Note: the PDK is modified. The flow below ran on IHP SG13G2 with a modified .lib file, in which the cells' delays, pin capacitances and power were randomly rescaled. The results are therefore not those of the original IHP SG13G2. The other PDK files (.lef, .gds, wire RC) are unchanged.

**src/rtl/regfile_pkg.sv**
```systemverilog
// regfile_pkg: shared clear-FSM state enum, default widths and the zero-register index for regfile_mp
package regfile_pkg;
  typedef enum logic {RF_IDLE, RF_CLEAR} rf_state_t;
  localparam int RF_ADDR_WIDTH = 5;
  localparam int RF_D_WIDTH = 32;
  localparam int ZERO_REG = 0;
endpackage

```
**src/rtl/regfile_rdport.sv**
```systemverilog
// regfile_rdport: one registered read port (clk, rst_n, clr, addr, arr_data, we/wa/wd x2 -> rd_data), zero-reg masked, same-cycle write bypass under REGFILE_BYPASS_EN
module regfile_rdport
  import regfile_pkg::*;
#(
  parameter int ADDR_WIDTH = RF_ADDR_WIDTH,
  parameter int D_WIDTH = RF_D_WIDTH
) (
  input  logic                  clk,
  input  logic                  rst_n,
  input  logic                  clr,
  input  logic [ADDR_WIDTH-1:0] addr,
  input  logic [D_WIDTH-1:0]    arr_data,
  input  logic                  we0,
  input  logic                  we1,
  input  logic [ADDR_WIDTH-1:0] wa0,
  input  logic [ADDR_WIDTH-1:0] wa1,
  input  logic [D_WIDTH-1:0]    wd0,
  input  logic [D_WIDTH-1:0]    wd1,
  output logic [D_WIDTH-1:0]    rd_data
);
  logic [D_WIDTH-1:0] fwd;
`ifdef REGFILE_BYPASS_EN
  always_comb fwd = (we1 && wa1 == addr) ? wd1 : (we0 && wa0 == addr) ? wd0 : arr_data;
`else
  logic unused_byp;
  assign unused_byp = ^{we0, we1, wa0, wa1, wd0, wd1};
  always_comb fwd = arr_data;
`endif
  always_ff @(posedge clk)
    rd_data <= (!rst_n || clr || addr == ADDR_WIDTH'(ZERO_REG)) ? '0 : fwd;
endmodule

```
**src/rtl/regfile_mp.sv**
```systemverilog
// regfile_mp: multi-port register file (clk, rst_n, clear_req, busy, rd_addr/rd_data x NUM_RD, we/wa/wd x2) with hw clear sequencer, optional bypass via REGFILE_BYPASS_EN
module regfile_mp
  import regfile_pkg::*;
#(
  parameter int ADDR_WIDTH = RF_ADDR_WIDTH,
  parameter int D_WIDTH = RF_D_WIDTH,
  parameter int NUM_RD = 2
) (
  input  logic                         clk,
  input  logic                         rst_n,
  input  logic                         clear_req,
  output logic                         busy,
  input  logic [NUM_RD*ADDR_WIDTH-1:0] rd_addr,
  output logic [NUM_RD*D_WIDTH-1:0]    rd_data,
  input  logic                         we0,
  input  logic                         we1,
  input  logic [ADDR_WIDTH-1:0]        wa0,
  input  logic [ADDR_WIDTH-1:0]        wa1,
  input  logic [D_WIDTH-1:0]           wd0,
  input  logic [D_WIDTH-1:0]           wd1
);
  localparam int DEPTH = 1 << ADDR_WIDTH;
  rf_state_t state, state_n;
  logic [ADDR_WIDTH-1:0] clr_idx, clr_idx_n;
  logic [D_WIDTH-1:0] mem [DEPTH];
  assign busy = state == RF_CLEAR;
  always_comb begin
    state_n = state;
    clr_idx_n = clr_idx;
    if (state == RF_CLEAR) begin
      state_n = &clr_idx ? RF_IDLE : RF_CLEAR;
      clr_idx_n = &clr_idx ? clr_idx : clr_idx + 1'b1;
    end else if (clear_req) begin
      state_n = RF_CLEAR;
      clr_idx_n = '0;
    end
  end
  always_ff @(posedge clk) begin
    if (!rst_n) begin
      state <= RF_CLEAR;
      clr_idx <= '0;
    end else begin
      state <= state_n;
      clr_idx <= clr_idx_n;
    end
  end
  always_ff @(posedge clk) begin
    if (state == RF_CLEAR) mem[clr_idx] <= '0;
    else if (rst_n) begin
      if (we0 && wa0 != ADDR_WIDTH'(ZERO_REG)) mem[wa0] <= wd0;
      if (we1 && wa1 != ADDR_WIDTH'(ZERO_REG)) mem[wa1] <= wd1;
    end
  end
  for (genvar k = 0; k < NUM_RD; k++) begin : g_rd
    regfile_rdport #(.ADDR_WIDTH(ADDR_WIDTH), .D_WIDTH(D_WIDTH)) u_rd (
      .clk(clk),
      .rst_n(rst_n),
      .clr(busy),
      .addr(rd_addr[k*ADDR_WIDTH +: ADDR_WIDTH]),
      .arr_data(mem[rd_addr[k*ADDR_WIDTH +: ADDR_WIDTH]]),
      .we0(we0),
      .we1(we1),
      .wa0(wa0),
      .wa1(wa1),
      .wd0(wd0),
      .wd1(wd1),
      .rd_data(rd_data[k*D_WIDTH +: D_WIDTH])
    );
  end
endmodule
```
**config.mk**
```make
export PLATFORM = ihp-sg13g2
export DESIGN_NAME = regfile_mp
export DESIGN_NICKNAME = d
export VERILOG_FILES = /design/src/rtl/regfile_pkg.sv /design/src/rtl/regfile_rdport.sv /design/src/rtl/regfile_mp.sv
export SDC_FILE = /design/constraint.sdc
export NUM_CORES = 2
export LEC_CHECK = 0
export BUFFER_PORTS_ARGS = -buffer_cell sg13g2_buf_2
export CAP_MARGIN = 15
export CORE_MARGIN = 18
export CORE_UTILIZATION = 35
export DETAILED_ROUTE_END_ITERATION = 8
export LIB_FILES = /design/modified/sg13g2_stdcell_typ_1p20V_25C.lib
export PLACE_DENSITY = 0.49
export SLEW_MARGIN = 5
export SYNTH_ARGS = -nofsm -noshare
export SYNTH_HDL_FRONTEND = slang
export SYNTH_SLANG_ARGS = --single-unit
```
**constraint.sdc**
```tcl
create_clock -name clk -period 4.3 [get_ports clk]
set_clock_uncertainty 0.2 [all_clocks]
set_input_delay 0.645 -clock clk [delete_from_list [all_inputs] [get_ports clk]]
set_output_delay 0.645 -clock clk [all_outputs]
set_load 0.005 [all_outputs]
```
**ihp-sg13g2_excerpts/config.mk**
```make
# From ihp-sg13g2/config.mk (excerpt)
# A value set with ?= is a default, which the design's own settings replace.
export DONT_USE_CELLS += \
sg13g2_lgcp_1 \
sg13g2_sighold \
sg13g2_slgcp_1 \
sg13g2_dfrbp_2
export CORE_MARGIN ?= 17.5
export PLACE_DENSITY ?= 0.65
export MIN_ROUTING_LAYER    ?= Metal2
export MAX_ROUTING_LAYER    ?= Metal5
```
**ihp-sg13g2_excerpts/tech.lef**
```lef
# From ihp-sg13g2/lef/sg13g2_tech.lef (excerpt)
LAYER Metal1
  TYPE ROUTING ;
  DIRECTION HORIZONTAL ;
  PITCH 0.42 ;
  WIDTH 0.16 ;
END Metal1
LAYER Metal2
  TYPE ROUTING ;
  DIRECTION VERTICAL ;
  PITCH 0.48 ;
  WIDTH 0.20 ;
END Metal2
LAYER Metal3
  TYPE ROUTING ;
  DIRECTION HORIZONTAL ;
  PITCH 0.42 ;
  WIDTH 0.20 ;
END Metal3
LAYER Metal4
  TYPE ROUTING ;
  DIRECTION VERTICAL ;
  PITCH 0.48 ;
  WIDTH 0.20 ;
END Metal4
LAYER Metal5
  TYPE ROUTING ;
  DIRECTION HORIZONTAL ;
  PITCH 0.42 ;
  WIDTH 0.20 ;
END Metal5
# From ihp-sg13g2/lef/sg13g2_stdcell.lef (excerpt)
SITE CoreSite
  CLASS CORE ;
  SIZE 0.48 BY 3.78 ;
END CoreSite
```
**ihp-sg13g2_excerpts/setRC.tcl**
```tcl
# From ihp-sg13g2/setRC.tcl (excerpt)
# kohm/um and pF/um, for estimates until the routed wires are extracted.
set_layer_rc -layer Metal2 -resistance 2.53519E-03 -capacitance 1.69121E-04
set_layer_rc -layer Metal3 -resistance 1.54329E-03 -capacitance 1.82832E-04
set_layer_rc -layer Metal4 -resistance 6.31424E-04 -capacitance 1.66454E-04
set_layer_rc -layer Metal5 -resistance 6.84051E-04 -capacitance 8.57431E-05
set_wire_rc -signal -resistance 2.07259E-03 -capacitance 1.73072E-04
set_wire_rc -clock -resistance 2.48603E-03 -capacitance 1.44812E-04
```
**ihp-sg13g2_excerpts/modified/cells.lib**
```liberty
/* modified .lib (not the original values) */
/* An excerpt, not the whole library; the values are the modified ones that the flow read. Cells:
   for some kinds of gate, the type with the most instances after synthesis. It also covers part of
   the worst setup path after synthesis. Some of that path's arcs have their delay table, with only
   the index points near the path's slews and loads. Where several tables fit an arc's edges, the
   slowest sets its delay; tables that set no delay on this path are left out. The other tables are
   samples, cut to their first index points. Other cells, attributes and tables are omitted. */
/* /design/modified/sg13g2_stdcell_typ_1p20V_25C.lib (modified) */
library (sg13g2_stdcell_typ_1p20V_25C) {
  delay_model : table_lookup;
  capacitive_load_unit (1,pf);
  leakage_power_unit : "1pW";
  time_unit : "1ns";
  voltage_unit : "1V";
  input_threshold_pct_fall : 50;
  input_threshold_pct_rise : 50;
  nom_voltage : 1.2;
  output_threshold_pct_fall : 50;
  output_threshold_pct_rise : 50;
  slew_lower_threshold_pct_fall : 20;
  slew_lower_threshold_pct_rise : 20;
  slew_upper_threshold_pct_fall : 80;
  slew_upper_threshold_pct_rise : 80;
  power_lut_template (POWER_7x7ds1) {
    variable_1 : input_transition_time;
    variable_2 : total_output_net_capacitance;
  }
  lu_table_template (TIMING_DELAY_7x7ds1) {
    variable_1 : input_net_transition;
    variable_2 : total_output_net_capacitance;
  }
  power_lut_template (passive_POWER_7x1ds1) {
    variable_1 : input_transition_time;
  }
  cell (sg13g2_a21oi_1) {
    area : 9.072;
    cell_leakage_power : 176.295;
    pin (Y) {
      direction : "output";
      function : "!((A1*A2)+B1)";
      max_capacitance : 0.3;
      timing () {
        related_pin : "A1";
        timing_sense : negative_unate;
        timing_type : combinational;
        cell_rise (TIMING_DELAY_7x7ds1) {
          index_1 ("0.0186, 0.0966");
          index_2 ("0.001, 0.0234");
          values ( \
            "0.0501939, 0.191212", \
            "0.0777331, 0.225943" \
          );
        }
      }
    }
    pin (A1) {
      direction : "input";
      capacitance : 0.00337559;
      rise_capacitance : 0.00334423;
      fall_capacitance : 0.00340695;
    }
    pin (A2) {
      direction : "input";
      capacitance : 0.00341543;
      rise_capacitance : 0.00346732;
      fall_capacitance : 0.00336354;
    }
    pin (B1) {
      direction : "input";
      capacitance : 0.00322368;
      rise_capacitance : 0.00330266;
      fall_capacitance : 0.00314472;
    }
  }
  cell (sg13g2_and2_1) {
    area : 9.072;
    cell_leakage_power : 254.579;
    pin (X) {
      direction : "output";
      function : "(A*B)";
      max_capacitance : 0.3;
    }
    pin (A) {
      direction : "input";
      capacitance : 0.00251713;
      rise_capacitance : 0.00251893;
      fall_capacitance : 0.00251533;
    }
    pin (B) {
      direction : "input";
      capacitance : 0.00251076;
      rise_capacitance : 0.0025636;
      fall_capacitance : 0.00245791;
    }
  }
  cell (sg13g2_and3_2) {
    area : 12.7008;
    pin (X) {
      direction : "output";
      function : "(A*B*C)";
      max_capacitance : 0.6;
      timing () {
        related_pin : "B";
        timing_sense : positive_unate;
        timing_type : combinational;
        cell_rise (TIMING_DELAY_7x7ds1) {
          index_1 ("0.0186, 0.0966, 0.174");
          index_2 ("0.001, 0.0468");
          values ( \
            "0.168321, 0.291961", \
            "0.213482, 0.337674", \
            "0.249476, 0.375714" \
          );
        }
      }
    }
    pin (A) {
      direction : "input";
      capacitance : 0.00252892;
      rise_capacitance : 0.00252522;
      fall_capacitance : 0.00253261;
    }
    pin (B) {
      direction : "input";
      capacitance : 0.00249872;
      rise_capacitance : 0.00254512;
      fall_capacitance : 0.00245232;
    }
    pin (C) {
      direction : "input";
      capacitance : 0.00250256;
      rise_capacitance : 0.0025601;
      fall_capacitance : 0.00244502;
    }
  }
  cell (sg13g2_buf_1) {
    area : 7.2576;
    cell_leakage_power : 120.246;
    pin (X) {
      direction : "output";
      function : "A";
      max_capacitance : 0.3;
    }
    pin (A) {
      direction : "input";
      capacitance : 0.00230866;
      rise_capacitance : 0.00233858;
      fall_capacitance : 0.00227873;
    }
  }
  cell (sg13g2_buf_4) {
    area : 14.5152;
    pin (X) {
      direction : "output";
      function : "A";
      max_capacitance : 1.2;
      timing () {
        related_pin : "A";
        timing_sense : positive_unate;
        timing_type : combinational;
        cell_rise (TIMING_DELAY_7x7ds1) {
          index_1 ("0.0186, 0.0966, 0.174");
          index_2 ("0.001, 0.0936");
          values ( \
            "0.138891, 0.287085", \
            "0.220622, 0.371134", \
            "0.278455, 0.433815" \
          );
        }
      }
    }
    pin (A) {
      direction : "input";
      capacitance : 0.00377619;
      rise_capacitance : 0.00393638;
      fall_capacitance : 0.00361601;
    }
  }
  cell (sg13g2_buf_8) {
    area : 23.5872;
    pin (X) {
      direction : "output";
      function : "A";
      max_capacitance : 2.4;
      timing () {
        related_pin : "A";
        timing_sense : positive_unate;
        timing_type : combinational;
        cell_rise (TIMING_DELAY_7x7ds1) {
          index_1 ("0.0186, 0.0966");
          index_2 ("0.001, 0.1872");
          values ( \
            "0.109506, 0.252274", \
            "0.18361, 0.328682" \
          );
        }
        cell_fall (TIMING_DELAY_7x7ds1) {
          index_1 ("0.0186, 0.0966");
          index_2 ("0.001, 0.1872");
          values ( \
            "0.12356, 0.252025", \
            "0.196388, 0.327224" \
          );
        }
      }
    }
    pin (A) {
      direction : "input";
      capacitance : 0.0087371;
      rise_capacitance : 0.00888303;
      fall_capacitance : 0.00859117;
    }
  }
  cell (sg13g2_dfrbpq_1) {
    area : 48.9888;
    cell_leakage_power : 872.982;
    pin (Q) {
      direction : "output";
      function : "IQ";
      max_capacitance : 0.3;
      timing () {
        related_pin : "CLK";
        timing_sense : non_unate;
        timing_type : rising_edge;
        cell_rise (TIMING_DELAY_7x7ds1) {
          index_1 ("0.0186, 0.0966, 0.174");
          index_2 ("0.001, 0.0234, 0.039");
          values ( \
            "0.203206, 0.288023, 0.344334", \
            "0.252048, 0.337613, 0.394074", \
            "0.285418, 0.370825, 0.427272" \
          );
        }
      }
    }
    pin (CLK) {
      direction : "input";
      capacitance : 0.0026312;
      rise_capacitance : 0.00282088;
      fall_capacitance : 0.00240989;
      internal_power () {
        rise_power (passive_POWER_7x1ds1) {
          index_1 ("0.0186, 0.0966");
          values ( \
            "0.0128143, 0.0123662" \
          );
        }
      }
    }
    pin (D) {
      direction : "input";
      capacitance : 0.00134864;
      rise_capacitance : 0.00133905;
      fall_capacitance : 0.00135823;
    }
    pin (RESET_B) {
      direction : "input";
      capacitance : 0.00483233;
      rise_capacitance : 0.00484176;
      fall_capacitance : 0.00482446;
    }
    ff (IQ,IQN) {
      clear : "RESET_B'";
      clocked_on : "CLK";
      next_state : "D";
    }
  }
  cell (sg13g2_inv_1) {
    area : 5.4432;
    cell_leakage_power : 64.2633;
    pin (Y) {
      direction : "output";
      function : "!(A)";
      max_capacitance : 0.3;
      timing () {
        related_pin : "A";
        timing_sense : negative_unate;
        timing_type : combinational;
        cell_rise (TIMING_DELAY_7x7ds1) {
          index_1 ("0.0186, 0.0966, 0.174");
          index_2 ("0.001, 0.0234");
          values ( \
            "0.038456, 0.158757", \
            "0.0744885, 0.238199", \
            "0.0924889, 0.301126" \
          );
        }
      }
    }
    pin (A) {
      direction : "input";
      capacitance : 0.00283878;
      rise_capacitance : 0.00289001;
      fall_capacitance : 0.00278755;
    }
  }
  cell (sg13g2_mux2_1) {
    area : 18.144;
    cell_leakage_power : 275.9;
    pin (X) {
      direction : "output";
      function : "(!S*A0)+(S*A1)";
      max_capacitance : 0.3;
      timing () {
        related_pin : "S";
        timing_sense : negative_unate;
        timing_type : combinational;
        when : "(A0 * !A1)";
        cell_fall (TIMING_DELAY_7x7ds1) {
          index_1 ("0.0966, 0.174");
          index_2 ("0.001, 0.0234");
          values ( \
            "0.257988, 0.356995", \
            "0.289899, 0.38873" \
          );
        }
      }
      internal_power () {
        related_pin : "S";
        rise_power (POWER_7x7ds1) {
          index_1 ("0.0186, 0.0966");
          index_2 ("0.001, 0.0234");
          values ( \
            "0.0102568, 0.0106868", \
            "0.0101535, 0.0105618" \
          );
        }
      }
    }
    pin (A0) {
      direction : "input";
      capacitance : 0.00275274;
      rise_capacitance : 0.00279478;
      fall_capacitance : 0.0027107;
    }
    pin (A1) {
      direction : "input";
      capacitance : 0.00285576;
      rise_capacitance : 0.00289763;
      fall_capacitance : 0.0028139;
    }
    pin (S) {
      direction : "input";
      capacitance : 0.00499981;
      rise_capacitance : 0.00504562;
      fall_capacitance : 0.00495399;
    }
  }
  cell (sg13g2_nand2_1) {
    area : 7.2576;
    cell_leakage_power : 124.306;
    pin (Y) {
      direction : "output";
      function : "!(A*B)";
      max_capacitance : 0.3;
    }
    pin (A) {
      direction : "input";
      capacitance : 0.00331882;
      rise_capacitance : 0.00336679;
      fall_capacitance : 0.00327085;
    }
    pin (B) {
      direction : "input";
      capacitance : 0.00342484;
      rise_capacitance : 0.00356043;
      fall_capacitance : 0.00328923;
    }
  }
  cell (sg13g2_nand3b_1) {
    area : 12.7008;
    pin (Y) {
      direction : "output";
      function : "!(!A_N*B*C)";
      max_capacitance : 0.3;
      timing () {
        related_pin : "C";
        timing_sense : negative_unate;
        timing_type : combinational;
        cell_fall (TIMING_DELAY_7x7ds1) {
          index_1 ("0.0186, 0.0966");
          index_2 ("0.001, 0.0234, 0.039");
          values ( \
            "0.110832, 0.361212, 0.532728", \
            "0.156808, 0.41759, 0.590025" \
          );
        }
      }
    }
    pin (A_N) {
      direction : "input";
      capacitance : 0.00255594;
      rise_capacitance : 0.0025904;
      fall_capacitance : 0.00252148;
    }
    pin (B) {
      direction : "input";
      capacitance : 0.00341905;
      rise_capacitance : 0.00354061;
      fall_capacitance : 0.00329749;
    }
    pin (C) {
      direction : "input";
      capacitance : 0.00343832;
      rise_capacitance : 0.00357782;
      fall_capacitance : 0.00329881;
    }
  }
  cell (sg13g2_nor2b_1) {
    area : 9.072;
    cell_leakage_power : 162.823;
    pin (Y) {
      direction : "output";
      function : "!(A+!B_N)";
      max_capacitance : 0.3;
      timing () {
        related_pin : "A";
        timing_sense : negative_unate;
        timing_type : combinational;
        cell_rise (TIMING_DELAY_7x7ds1) {
          index_1 ("0.0186, 0.0966");
          index_2 ("0.001, 0.0234, 0.039");
          values ( \
            "0.0547491, 0.260536, 0.400297", \
            "0.0902939, 0.315208, 0.455147" \
          );
        }
      }
    }
    pin (A) {
      direction : "input";
      capacitance : 0.00292348;
      rise_capacitance : 0.00299738;
      fall_capacitance : 0.00284958;
    }
    pin (B_N) {
      direction : "input";
      capacitance : 0.00226593;
      rise_capacitance : 0.00229613;
      fall_capacitance : 0.00223574;
    }
  }
  cell (sg13g2_o21ai_1) {
    area : 9.072;
    cell_leakage_power : 153.234;
    pin (Y) {
      direction : "output";
      function : "!((A1+A2)*B1)";
      max_capacitance : 0.3;
      timing () {
        related_pin : "A1";
        timing_sense : negative_unate;
        timing_type : combinational;
        cell_rise (TIMING_DELAY_7x7ds1) {
          index_1 ("0.0186, 0.0966");
          index_2 ("0.001, 0.0234");
          values ( \
            "0.111625, 0.373457", \
            "0.159232, 0.427573" \
          );
        }
      }
      internal_power () {
        related_pin : "B1";
        rise_power (POWER_7x7ds1) {
          index_1 ("0.0186, 0.0966, 0.174");
          index_2 ("0.001, 0.0234, 0.039");
          values ( \
            "0.00195054, 0.00254204, 0.00253326", \
            "0.0017739, 0.00227019, 0.00231508", \
            "0.00194467, 0.00210359, 0.00226063" \
          );
        }
      }
    }
    pin (A1) {
      direction : "input";
      capacitance : 0.00300068;
      rise_capacitance : 0.00308312;
      fall_capacitance : 0.00291824;
    }
    pin (A2) {
      direction : "input";
      capacitance : 0.00297313;
      rise_capacitance : 0.00313951;
      fall_capacitance : 0.00280676;
    }
    pin (B1) {
      direction : "input";
      capacitance : 0.00285657;
      rise_capacitance : 0.00293666;
      fall_capacitance : 0.00277648;
    }
  }
  cell (sg13g2_or2_1) {
    area : 9.072;
    cell_leakage_power : 151.661;
    pin (X) {
      direction : "output";
      function : "(A+B)";
      max_capacitance : 0.3;
      timing () {
        related_pin : "A";
        timing_sense : positive_unate;
        timing_type : combinational;
        cell_rise (TIMING_DELAY_7x7ds1) {
          index_1 ("0.0186, 0.0966");
          index_2 ("0.001, 0.0234");
          values ( \
            "0.0682037, 0.148033", \
            "0.113172, 0.193634" \
          );
        }
      }
    }
    pin (A) {
      direction : "input";
      capacitance : 0.00264156;
      rise_capacitance : 0.00263145;
      fall_capacitance : 0.00265166;
    }
    pin (B) {
      direction : "input";
      capacitance : 0.00245792;
      rise_capacitance : 0.00251339;
      fall_capacitance : 0.00240244;
    }
  }
  cell (sg13g2_tiehi) {
    area : 7.2576;
    cell_leakage_power : 94.0671;
    pin (L_HI) {
      direction : "output";
      function : "1";
    }
  }
  cell (sg13g2_xnor2_1) {
    area : 14.5152;
    cell_leakage_power : 249.302;
    pin (Y) {
      direction : "output";
      function : "!(A^B)";
      max_capacitance : 0.3;
      timing () {
        related_pin : "A";
        timing_sense : non_unate;
        timing_type : combinational;
        cell_rise (TIMING_DELAY_7x7ds1) {
          index_1 ("0.0186, 0.0966, 0.174");
          index_2 ("0.001, 0.0234, 0.039");
          values ( \
            "0.0935613, 0.320634, 0.475317", \
            "0.140933, 0.375963, 0.531272", \
            "0.170361, 0.423751, 0.580402" \
          );
        }
      }
    }
    pin (A) {
      direction : "input";
      capacitance : 0.00646506;
      rise_capacitance : 0.00650323;
      fall_capacitance : 0.00642689;
    }
    pin (B) {
      direction : "input";
      capacitance : 0.00585156;
      rise_capacitance : 0.00587605;
      fall_capacitance : 0.00582706;
    }
  }
}
```
(results with the modified .lib)
Use of the excerpt's cells after synthesis.
Instances and area: dfrbpq_1 (count 1094, total area 53593.7 um^2); mux2_1 (count 1067, total area 19359.6 um^2); o21ai_1 (count 636, total area 5769.8 um^2); nand2_1 (count 570, total area 4136.8 um^2); buf_1 (count 435, total area 3157.1 um^2); nor2b_1 (count 278, total area 2522.0 um^2); buf_4 (count 246, total area 3570.7 um^2); a21oi_1 (count 187, total area 1696.5 um^2); inv_1 (count 137, total area 745.7 um^2); buf_8 (count 104, total area 2453.1 um^2); and2_1 (count 84, total area 762.0 um^2); or2_1 (count 60, total area 544.3 um^2); nand3b_1 (count 12, total area 152.4 um^2); and3_2 (count 6, total area 76.2 um^2); xnor2_1 (count 2, total area 29.0 um^2); tiehi (count 1, total area 7.3 um^2); other types (20) (count 2384, total area 37481.0 um^2); all cells (count 7303, total area 136057.3 um^2).

Cell delays on the worst setup path before layout. No wires, ideal clock.

Path type: input-to-reg. Input arrival: 0.6450 ns.

Arcs: buf_8 (pins A to X, edges rise to rise, input slew 0.0000 ns, fanout 7, load 0.0258 pF, arc delay 0.1108 ns, arrival at the output 0.7558 ns); nand3b_1 (pins C to Y, edges rise to fall, input slew 0.0500 ns, fanout 1, load 0.0036 pF, arc delay 0.1591 ns, arrival at the output 0.9149 ns); buf_4 (pins A to X, edges fall to fall, input slew 0.1109 ns, fanout 5, load 0.0320 pF, arc delay 0.2477 ns, arrival at the output 1.1626 ns); buf_8 (pins A to X, edges fall to fall, input slew 0.0817 ns, fanout 10, load 0.0322 pF, arc delay 0.2043 ns, arrival at the output 1.3669 ns); o21ai_1 (pins A1 to Y, edges fall to rise, input slew 0.0580 ns, fanout 1, load 0.0039 pF, arc delay 0.1704 ns, arrival at the output 1.5373 ns); buf_4 (pins A to X, edges rise to rise, input slew 0.1417 ns, fanout 9, load 0.0271 pF, arc delay 0.2975 ns, arrival at the output 1.8348 ns); and3_2 (pins B to X, edges rise to rise, input slew 0.0955 ns, fanout 1, load 0.0039 pF, arc delay 0.2208 ns, arrival at the output 2.0556 ns); buf_4 (pins A to X, edges rise to rise, input slew 0.0521 ns, fanout 5, load 0.0219 pF, arc delay 0.2077 ns, arrival at the output 2.2633 ns); buf_4 (pins A to X, edges rise to rise, input slew 0.0788 ns, fanout 10, load 0.0505 pF, arc delay 0.2820 ns, arrival at the output 2.5453 ns); mux2_1 (pins S to X, edges rise to fall, input slew 0.1323 ns, fanout 1, load 0.0028 pF, arc delay 0.2807 ns, arrival at the output 2.8261 ns); mux2_1 (pins A1 to X, edges fall to fall, input slew 0.0560 ns, fanout 1, load 0.0014 pF, arc delay 0.1701 ns, arrival at the output 2.9962 ns).

Data arrival time: 2.9962 ns. Data required time: 3.9305 ns. Slack: 0.9344 ns.

(results with the modified .lib)
==> results_dict.tcl <==
set metrics [dict create \
    dieArea_um2 434900 \
    max_cap_viols 0 \
    maximum_cell_stage_delay_along_the_critical_path_ps 870 \
    grt-ovfl-total 0 \
    cts_buffer_depth 4 \
    rows 164 \
    period_minus_slack_ps 4174 \
    timing.critical_path.arrival_ps 4760 \
    clk-insertion-delay-late_ps 1030 \
    post-route-drc-count 0 \
    rr_worst_depth 8 \
    cts_root_buf "buf_16" \
    track_usage_pct 14.54 \
    vias_per_cell 7.174 \
    post_synth_main_area_contributors "dfrbpq_1, mux2_1, mux4_1" \
    grt_first_pass_wirelength_mm 673.2 \
    antenna_found_initial 20 \
    tritoncts_num_sinks 1094 \
    wl_metal3_mm 238.8 \
    max_clock_freq_mhz 239.6 \
    nets 9502 \
    netlist.top_cell.by_area "dfrbpq_1" \
    route.detailed.wl_per_inst_um 53.78 \
    wirelength_mm 506.7 \
    fillerInstances 22981 \
    setup_violations 0 \
    vias_after_detailed_routing 67588 \
    slew-limit-headroom_pct 56.28 \
    timing.final.crit_share_pct 97.06 \
    ys_seq_elements 1094 \
    setup.worst_path.class "register to register" \
    worst_setup_hold_path_clk_slew_ps 60 \
    layout.area.seq_um2 53590 \
    num_antenna_cells 0 \
    overall_die_height_um 659.5 \
    placed_wire_length_estimate_mm 403.2 \
    synth.distinct_cells 36 \
    placeableCoreArea_um2 386200 \
    cts-buffers-inserted 186 \
    finish.utilization_pct 42.93 \
    multi_input_comb_area_um2 69550 \
    tightestPinTransition_ps 1096 \
    count_of_input_and_output_buffers 153 \
    num_tapcells 0 \
    synthesis.instances 7303 \
    type_of_origin_of_the_critical_path "register" \
    detail_route.first_pass.iterations 5 \
    maxUsedRoutingLayer "Metal5" \
    hold_depth 4 \
    globalplace.congestion 0.5500 \
    violated_checks "max-fanout violations" \
    rr_startpoint "busy$_SDFF_PN1_" \
    netlist.area_leader.share_pct 39.39 \
    final-max-slew-violation-count 0 \
    cp_data_required_time_ps 4890 \
    outcome "finished, violations left" \
    vias_in_the_first_global_route 65794 \
    mostFrequentLayoutCells "dfrbpq_1, tiehi, mux2_1" \
    worst_hold_startpoint "wd0[3]" \
    die_width_um 659.5 \
    detailedRoute.firstIterationViolations 5955 \
    path_buf_inv 3 \
    routed-wl-metal4_mm 38.03 \
    hold_path.class "primary input to register" \
    cts_tree "done" \
    finish.cell_count_without_fillers 9421 \
    timing.critical_path.to_type "register" \
    drv_fanout 1 \
    timing.reg2reg.setup_slack_ps 130 \
    ys_seq_area_share_pct 39.39 \
    report.final.hold_viol_count 0 \
    cpMostUsedCell "buf_2" \
    synthToLayoutAreaGrowth_pct 21.87 \
    ir_drop_mv 8.251 \
    wirelength_metal2_mm 226.3 \
    critPathTopFamily "buffers and inverters" \
    grt_start_max_net_pins 17 \
    leakage_uw 23.51 \
    antenna_left 0 \
    placed_cells_incl_taps 9163 \
    worstPathCellList "nand2b_1, buf_1, nor4_2, buf_2, buf_2, a21oi_1, o21ai_1, nand3_1" \
    syn-mean-instance-area_um2 18.63 \
    hold_end "mem[15][3]$_DFFE_PP_" \
    critPathSlowestCell "nor4_2" \
    drive_above_1_share_pct 12.96 \
    powerDensity_nw_per_um2 164.6 \
    post_synth_instance_area_um2 136100 \
    worst_r2r_endpoint "mem[1][9]$_DFFE_PP_" \
    number_of_top_level_design_ports 154 \
    initial_utilization_pct 35.23 \
    total_power_consumption_of_the_routed_design_uw 27290 \
    rsz0062_at_grt "no" \
    critical_path.max_fanout 8 \
    h-tree-depth 5 \
    synth.yosys.warnings 1 \
]
[kinds of logic (layout without fill, tap and decap cells)]
family / after synthesis / count (layout) / share of synthesized area, %
compound gates: 1130 / 1130 / 8.261
xor+xnor: 2 / 2 / 0.02134
simple gates: 2292 / 2292 / 15.06
buf+inv: 1234 / 2259 / 9.510
other cells: 1 / 1094 / 0.005334
mux: 1550 / 1550 / 27.76
flops: 1094 / 1094 / 39.39
[metal layers]
layer | GRT usage, % | vias up
Metal4 | 1.895 | 188
Metal1 | - | 31185
Metal2 | 31.68 | 32843
Metal5 | 0.2599 | -
Metal3 | 25.00 | 3372
[cells in the mapped netlist, drive strengths merged]
cell type / count
nor2b: 278
a21oi: 188
nand2: 572
nor4: 77
and2: 84
a21o: 37
nand3b: 12
xnor2: 2
or4: 3
a22oi: 168
and4: 1
a221oi: 101
or2: 60
dfrbpq: 1094
mux4: 483
inv: 137
and3: 39
or3: 6
nand2b: 99
o21ai: 636
buf: 1097
tiehi: 1
nand3: 428
nand4: 360
mux2: 1067
nor3: 31
nor2: 242
[worst max-delay path by stage]
stage / start / to / slack [ps] / cells after the start
2_1_floorplan: rst_n / mem[2][24]$_DFFE_PP_ / 930 / 11
3_3_place_gp: we1 / mem[1][9]$_DFFE_PP_ / -1010 / 9
3_5_place_dp: we1 / mem[1][9]$_DFFE_PP_ / -970 / 9
4_1_cts: busy$_SDFF_PN1_ / mem[7][18]$_DFFE_PP_ / 120 / 8
5_1_grt: busy$_SDFF_PN1_ / mem[19][27]$_DFFE_PP_ / 0.4 / 10
6_report: busy$_SDFF_PN1_ / mem[1][9]$_DFFE_PP_ / 130 / 8
[power breakdown]
part | total, uW | switching [uW] | internal, uW
registers | 16100 | 110 | 16000
clock network | 8700 | 3620 | 5060
logic | 2460 | 1290 | 1170
[worst min-delay path, cell delays in order]
cell     delay [ps]
buf_2           320
and3_1          230
a21oi_1          90
a22oi_1          60
[flip-flops by register name, summed over array words and instances, names as in the netlist]
signal             count
mem                 1024
g_rd.u_rd.rd_data     64
clr_idx                5
busy                   1
[through the flow]
stage | TNS (ps) | cell area (um^2) | hold WS, ps | worst slack, ps
2_1_floorplan | 0 | 144000 | 157.6 | 934.3
3_3_place_gp | -74390 | 155900 | 171.2 | -1009
3_5_place_dp | -81840 | 155900 | 179.8 | -971.5
4_1_cts | 0 | 165800 | 29.77 | 119.3
5_1_grt | 0 | 165800 | 2.214 | 0.4046
6_report | 0 | 165800 | 189.9 | 126.4
[cell type report]
type | count | area share [%]
clock buffer | 195 | 5.334
clock inverter | 1 | 0.004377
inverter | 137 | 0.4497
multi-input combinational | 4974 | 41.95
sequential | 1094 | 32.32
tie | 1094 | 4.788
timing repair buffer | 1926 | 15.16
[what timing repair did]
action | 4_1_cts | 5_1_grt
pin swaps | 0 | 3
hold buffers | 60 | 0
endpoints found under the setup margin | 81 | 28
resized for setup | 4 | 2
setup buffers | 0 | 2
endpoints found under the hold margin | 219 | 0
No activity file was read; power rests on OpenSTA's default activity.
